### src/rtl/axil_arbiter.sv
// Two-requester AXI-Lite arbiter: instruction fetch (read-only) and load/store share one master port.
// One transaction in flight at a time; round-robin on contention; grant held until the response completes.
module axil_arbiter #(
  parameter int ADDR_WIDTH = 32,
  parameter int DATA_WIDTH = 32
) (
  input  logic                    i_Clock,
  input  logic                    i_Reset,
  // port 0: instruction fetch, read only
  input  logic [ADDR_WIDTH-1:0]   s0_araddr,
  input  logic                    s0_arvalid,
  output logic                    s0_arready,
  output logic [DATA_WIDTH-1:0]   s0_rdata,
  output logic                    s0_rvalid,
  input  logic                    s0_rready,
  // port 1: load/store
  input  logic [ADDR_WIDTH-1:0]   s1_araddr,
  input  logic                    s1_arvalid,
  output logic                    s1_arready,
  output logic [DATA_WIDTH-1:0]   s1_rdata,
  output logic                    s1_rvalid,
  input  logic                    s1_rready,
  input  logic [ADDR_WIDTH-1:0]   s1_awaddr,
  input  logic                    s1_awvalid,
  output logic                    s1_awready,
  input  logic [DATA_WIDTH-1:0]   s1_wdata,
  input  logic [DATA_WIDTH/8-1:0] s1_wstrb,
  input  logic                    s1_wvalid,
  output logic                    s1_wready,
  output logic [1:0]              s1_bresp,
  output logic                    s1_bvalid,
  input  logic                    s1_bready,
  // shared master port
  output logic [ADDR_WIDTH-1:0]   m_araddr,
  output logic                    m_arvalid,
  input  logic                    m_arready,
  input  logic [DATA_WIDTH-1:0]   m_rdata,
  input  logic                    m_rvalid,
  output logic                    m_rready,
  output logic [ADDR_WIDTH-1:0]   m_awaddr,
  output logic                    m_awvalid,
  input  logic                    m_awready,
  output logic [DATA_WIDTH-1:0]   m_wdata,
  output logic [DATA_WIDTH/8-1:0] m_wstrb,
  output logic                    m_wvalid,
  input  logic                    m_wready,
  input  logic [1:0]              m_bresp,
  input  logic                    m_bvalid,
  output logic                    m_bready,
  output logic [1:0]              o_Grant,
  output logic                    o_Busy
);

  typedef enum logic [2:0] {
    IDLE    = 3'd0,
    RD_ADDR = 3'd1,
    RD_DATA = 3'd2,
    WR_ADDR = 3'd3,
    WR_RESP = 3'd4
  } state_t;

  state_t state;
  logic   owner;
  logic   last_grant;
  logic   aw_done;
  logic   w_done;

  logic   req0;
  logic   req1;
  logic   wr_req;
  logic   grant;
  logic   aw_fin;
  logic   w_fin;

  assign req0   = s0_arvalid;
  assign wr_req = s1_awvalid && s1_wvalid;
  assign req1   = s1_arvalid || wr_req;
  // on a tie the port that did not win last time gets the bus
  assign grant  = (req0 && req1) ? ~last_grant : req1;
  assign aw_fin = aw_done || m_awready;
  assign w_fin  = w_done  || m_wready;

  always_ff @(posedge i_Clock or negedge i_Reset) begin
    if (!i_Reset) begin
      state      <= IDLE;
      owner      <= 1'b0;
      last_grant <= 1'b1;
      aw_done    <= 1'b0;
      w_done     <= 1'b0;
    end else begin
      case (state)
        IDLE: begin
          if (req0 || req1) begin
            owner      <= grant;
            last_grant <= grant;
            state      <= (grant && wr_req) ? WR_ADDR : RD_ADDR;
          end
        end
        RD_ADDR: begin
          if (m_arready) state <= RD_DATA;
        end
        RD_DATA: begin
          if (m_rvalid && m_rready) state <= IDLE;
        end
        WR_ADDR: begin
          if (aw_fin && w_fin) begin
            state   <= WR_RESP;
            aw_done <= 1'b0;
            w_done  <= 1'b0;
          end else begin
            if (m_awready) aw_done <= 1'b1;
            if (m_wready)  w_done  <= 1'b1;
          end
        end
        WR_RESP: begin
          if (m_bvalid && s1_bready) state <= IDLE;
        end
        default: state <= IDLE;
      endcase
    end
  end

  // every handshake signal is a pure decode of state, so reset silences the bus at once
  always_comb begin
    s0_arready = 1'b0;
    s0_rdata   = '0;
    s0_rvalid  = 1'b0;
    s1_arready = 1'b0;
    s1_rdata   = '0;
    s1_rvalid  = 1'b0;
    s1_awready = 1'b0;
    s1_wready  = 1'b0;
    s1_bresp   = 2'b00;
    s1_bvalid  = 1'b0;
    m_araddr   = '0;
    m_arvalid  = 1'b0;
    m_rready   = 1'b0;
    m_awaddr   = '0;
    m_awvalid  = 1'b0;
    m_wdata    = '0;
    m_wstrb    = '0;
    m_wvalid   = 1'b0;
    m_bready   = 1'b0;
    case (state)
      RD_ADDR: begin
        m_arvalid = 1'b1;
        m_araddr  = owner ? s1_araddr : s0_araddr;
        if (owner) s1_arready = m_arready;
        else       s0_arready = m_arready;
      end
      RD_DATA: begin
        m_rready = owner ? s1_rready : s0_rready;
        if (owner) begin
          s1_rvalid = m_rvalid;
          s1_rdata  = m_rdata;
        end else begin
          s0_rvalid = m_rvalid;
          s0_rdata  = m_rdata;
        end
      end
      WR_ADDR: begin
        m_awvalid  = !aw_done;
        m_awaddr   = s1_awaddr;
        m_wvalid   = !w_done;
        m_wdata    = s1_wdata;
        m_wstrb    = s1_wstrb;
        s1_awready = m_awready && !aw_done;
        s1_wready  = m_wready && !w_done;
      end
      WR_RESP: begin
        m_bready  = s1_bready;
        s1_bvalid = m_bvalid;
        s1_bresp  = m_bresp;
      end
      default: ;
    endcase
  end

  assign o_Busy  = (state != IDLE);
  assign o_Grant = (state == IDLE) ? 2'b00 : (owner ? 2'b10 : 2'b01);

endmodule

### config.mk
export PLATFORM = asap7
export DESIGN_NAME = axil_arbiter
export DESIGN_NICKNAME = d
export VERILOG_FILES = /design/src/rtl/axil_arbiter.sv
export SDC_FILE = /design/constraint.sdc
export NUM_CORES = 1
export LEC_CHECK = 0
export BUFFER_PORTS_ARGS = -buffer_cell BUFx2_ASAP7_75t_R
export CORE_MARGIN = 3
export CORE_UTILIZATION = 37
export CORNER = TC
export CTS_BUF_LIST = BUFx4_ASAP7_75t_R
export CTS_CLUSTER_SIZE = 8
export DETAILED_ROUTE_END_ITERATION = 10
export PLACE_DENSITY = 0.93
export SLEW_MARGIN = 20
export SYNTH_ARGS = -nofsm -noshare
export SYNTH_HDL_FRONTEND = slang
export SYNTH_SLANG_ARGS = --single-unit
### constraint.sdc
# times in ps, capacitances in fF
create_clock -name i_Clock -period 515 [get_ports i_Clock]
set_clock_uncertainty 15 [all_clocks]
set_input_delay 51.5 -clock i_Clock [delete_from_list [all_inputs] [get_ports i_Clock]]
set_output_delay 51.5 -clock i_Clock [all_outputs]
set_load 2 [all_outputs]
==> impl_metrics.py <==
metrics = {
    "pwr": {
        "p_switching_mw": 0.2874,
        "internal-power_mw": 0.3000,
        "power.density_mw_per_mm2": 9856,
        "p_sw_frac": 0.4892,
        "p_leak_nw": 66.71,
        "p_comb_frac": 0.894,
        "seq_power_share": 0.072,
        "p_clk_frac": 0.033,
        "ir_drop_mv": 3.395,
    },
    "finish": {
        "num_antenna_cells": 0,
        "final_cells": 744,
        "synthToLayoutAreaGrowth_pct": 75.90,
        "layout.nets": 857,
        "drive_above_1_share": 0.7751,
    },
    "yosys": {
        "syn_area_um2": 33.88,
        "yosysTopAreaCell": "AND2x2",
        "synth_cells": 337,
        "synthTopCellsByArea": "AND2x2, AND3x1, AO21x1, AND2x4, DFFASRHQNx1",
        "ys_top_cells_by_count": "AND2x2, AND3x1, AO21x1, AND2x4, BUFx2",
        "seq_area_frac_synth": 0.07831,
        "yosysWarnings": 1,
        "yosysMostFrequentCell": "AND2x2",
        "avgSynthCellArea_um2": 0.1005,
        "synth_top_area_frac": 0.3124,
        "synth_flop_cell": "DFFASRHQNx1",
        "async_flop_share": 1.000,
        "ys_types": 28,
        "synth_seq_cells": 7,
    },
    "routing": {
        "first_iter_violations": 192,
        "postRouteAntennaNets": 0,
        "drc_errors": 0,
        "wl_per_cell_um": 3.157,
        "vias": 4670,
        "dr.pass1.iters": 6,
        "viasPerCell": 6.277,
        "drt-total-wl_um": 2349,
    },
    "floorplan": {
        "start_util": 0.3884,
        "io_pins": 361,
        "die_w_um": 15.57,
        "core-area_um2": 87.25,
        "rows": 34,
        "die_area_um2": 242.4,
        "fp.dieH_um": 15.57,
    },
    "place": {
        "place.gp.congestion": 0.5586,
        "dp_cells": 737,
        "hpwl_um": 2161,
        "port_buffers": 360,
    },
    "sta": {
        "rsz0062_at_grt": "no",
        "slew_viol_final": 0,
        "hold_viol": 0,
        "fin_crit_sh": 0.8183,
        "fin_setup_tns_ps": 0,
        "setup_viol": 0,
        "max_freq_mhz": 2373,
        "slew_headroom": 0.3121,
        "period_needed_ps": 421.4,
        "tightestPinTransition_ps": 220.1,
        "holdWs_ps": 2.914,
    },
    "worst_setup_path": {
        "critical_path_class": "register to output port",
        "critPathLaunch": "state[1]",
        "crit_chain": "INVx3 > AND3x1 > BUFx3 > AND2x2 > BUFx2",
        "max_stage_delay_ps": 90,
        "cp.required_ps": 449,
        "timing.rr.start": "state[0]",
        "critPathMaxFanout": 75,
        "critPathCaptureType": "output port",
        "critPathLaunchType": "register",
        "cpMaxStageDelayCell": "DFFASRHQNx1",
        "arrival_ps": 355,
        "reg2reg_slack_ps": 185,
    },
    "clocking": {
        "numCtsBuffers": 3,
        "clkTransAtPathRegs_ps": 12,
        "clock-sinks": 7,
        "clock_latency_ps": 46,
        "holdBufCountCts": 1,
        "cts_max_path_buffers": 2,
        "root_buffer": "BUFx4",
        "cts_tree": "done",
        "post-cts-setup-buffers": 0,
        "cts_max_level": 1,
        "cts-resized-gates": 0,
    },
    "grt": {
        "first_global_vias": 4340,
        "grt_pass1_wl_um": 3119,
        "grt_max_degree": 76,
        "grtUsageTotal": 0.1087,
        "gr-total-overflow": 0,
    },
    "job": {
        "drv_cap": 0,
    },
    "status": {
        "status": "finished clean",
    },
    "hold_path": {
        "worstHoldPathType": "input port to asynchronous set/reset pin",
    },
}
## layer usage
| layer | up-vias | GRT usage | wire [um] |
|---|---|---|---|
| M2 | 2154 | 0.1439 | 515 |
| M4 | 194 | 0.1497 | 660 |
| M1 | 1771 | - | - |
| M3 | 549 | 0.1766 | 852 |
| M6 | 0 | 0 | 0 |
| M5 | 2 | 0.08204 | 320 |
| M7 | - | 0 | 0 |
## flip-flops by register name, indices dropped and copies added (netlist names)
| signal | count |
|---|---|
| aw_done | 1 |
| last_grant | 1 |
| owner | 1 |
| state | 3 |
| w_done | 1 |
## cells in the final DEF, fill, tap and decap left out, drive strengths merged, types with 2 or more instances in the layout
cell / synthesis / final
OA211: 2 / 2
OA21: 2 / 2
TIEHI: 1 / 7
BUF: 36 / 369
OR3: 3 / 3
OAI21: 4 / 4
INV: 10 / 10
NAND2: 4 / 4
AND3: 79 / 79
AOI21: 3 / 3
NOR2: 3 / 3
AO21: 37 / 37
DFFASRHQN: 7 / 7
AND2: 142 / 142
## stage by stage
| stage | setup WS, ps | power (mW) | util | area (um2) |
|---|---|---|---|---|
| after floorplan | 252.4 | 0.4516 | - | 34.15 |
| after global placement | 156.4 | 0.5487 | 0.6703 | 58.48 |
| after detailed placement | 151.1 | 0.5570 | 0.6703 | 58.48 |
| after CTS | 101.3 | 0.5773 | 0.6758 | 58.96 |
| after global routing | 82.59 | 0.6148 | 0.6832 | 59.60 |
| final | 93.60 | 0.5875 | 0.6832 | 59.60 |
## area by class of cell
type	instances	area (um2)
fill	462	27.64
timing repair buffer	365	27.13
multi-input combinational	283	26.61
sequential	7	2.654
tap	68	1.983
inverter	10	0.5103
clock buffer	4	0.4082
tie	7	0.3062
## worst max-delay path: cells and delay by family (launching register included)
| kind | cells | cell delay [ps] |
|---|---|---|
| buf+inv | 3 | 124 |
| flops | 1 | 90 |
| simple gates | 2 | 72 |
## worst paths after layout
path                              endpoint  cells after the start
worst min register to register    state[0]                      1
min in group i_Clock              state[0]                      3
worst max-delay path            m_wstrb[0]                      5
worst min-delay path                 owner                      2
max in group asynchronous       last_grant                      2
worst max register to register    state[1]                      5
## kinds of logic (layout without fill, tap and decap cells)
group	Yosys count	after routing	share of synthesized area
AND/OR/NAND/NOR	233	233	0.6437
AO/OA/AOI/OAI	50	50	0.1416
buffers and inverters	46	379	0.1351
flip-flops	7	7	0.07831
other	1	7	0.001291
## power by group through the flow
stage	combinational, mW	sequential (mW)	clock (mW)
2_1_floorplan	0.414	0.0373	0
6_report	0.525	0.0426	0.0195
3_3_place_gp	0.507	0.0421	0
4_1_cts	0.515	0.0425	0.0196
5_1_grt	0.551	0.0432	0.0205
3_5_place_dp	0.514	0.0427	0
No activity file was read; power rests on OpenSTA's default activity.
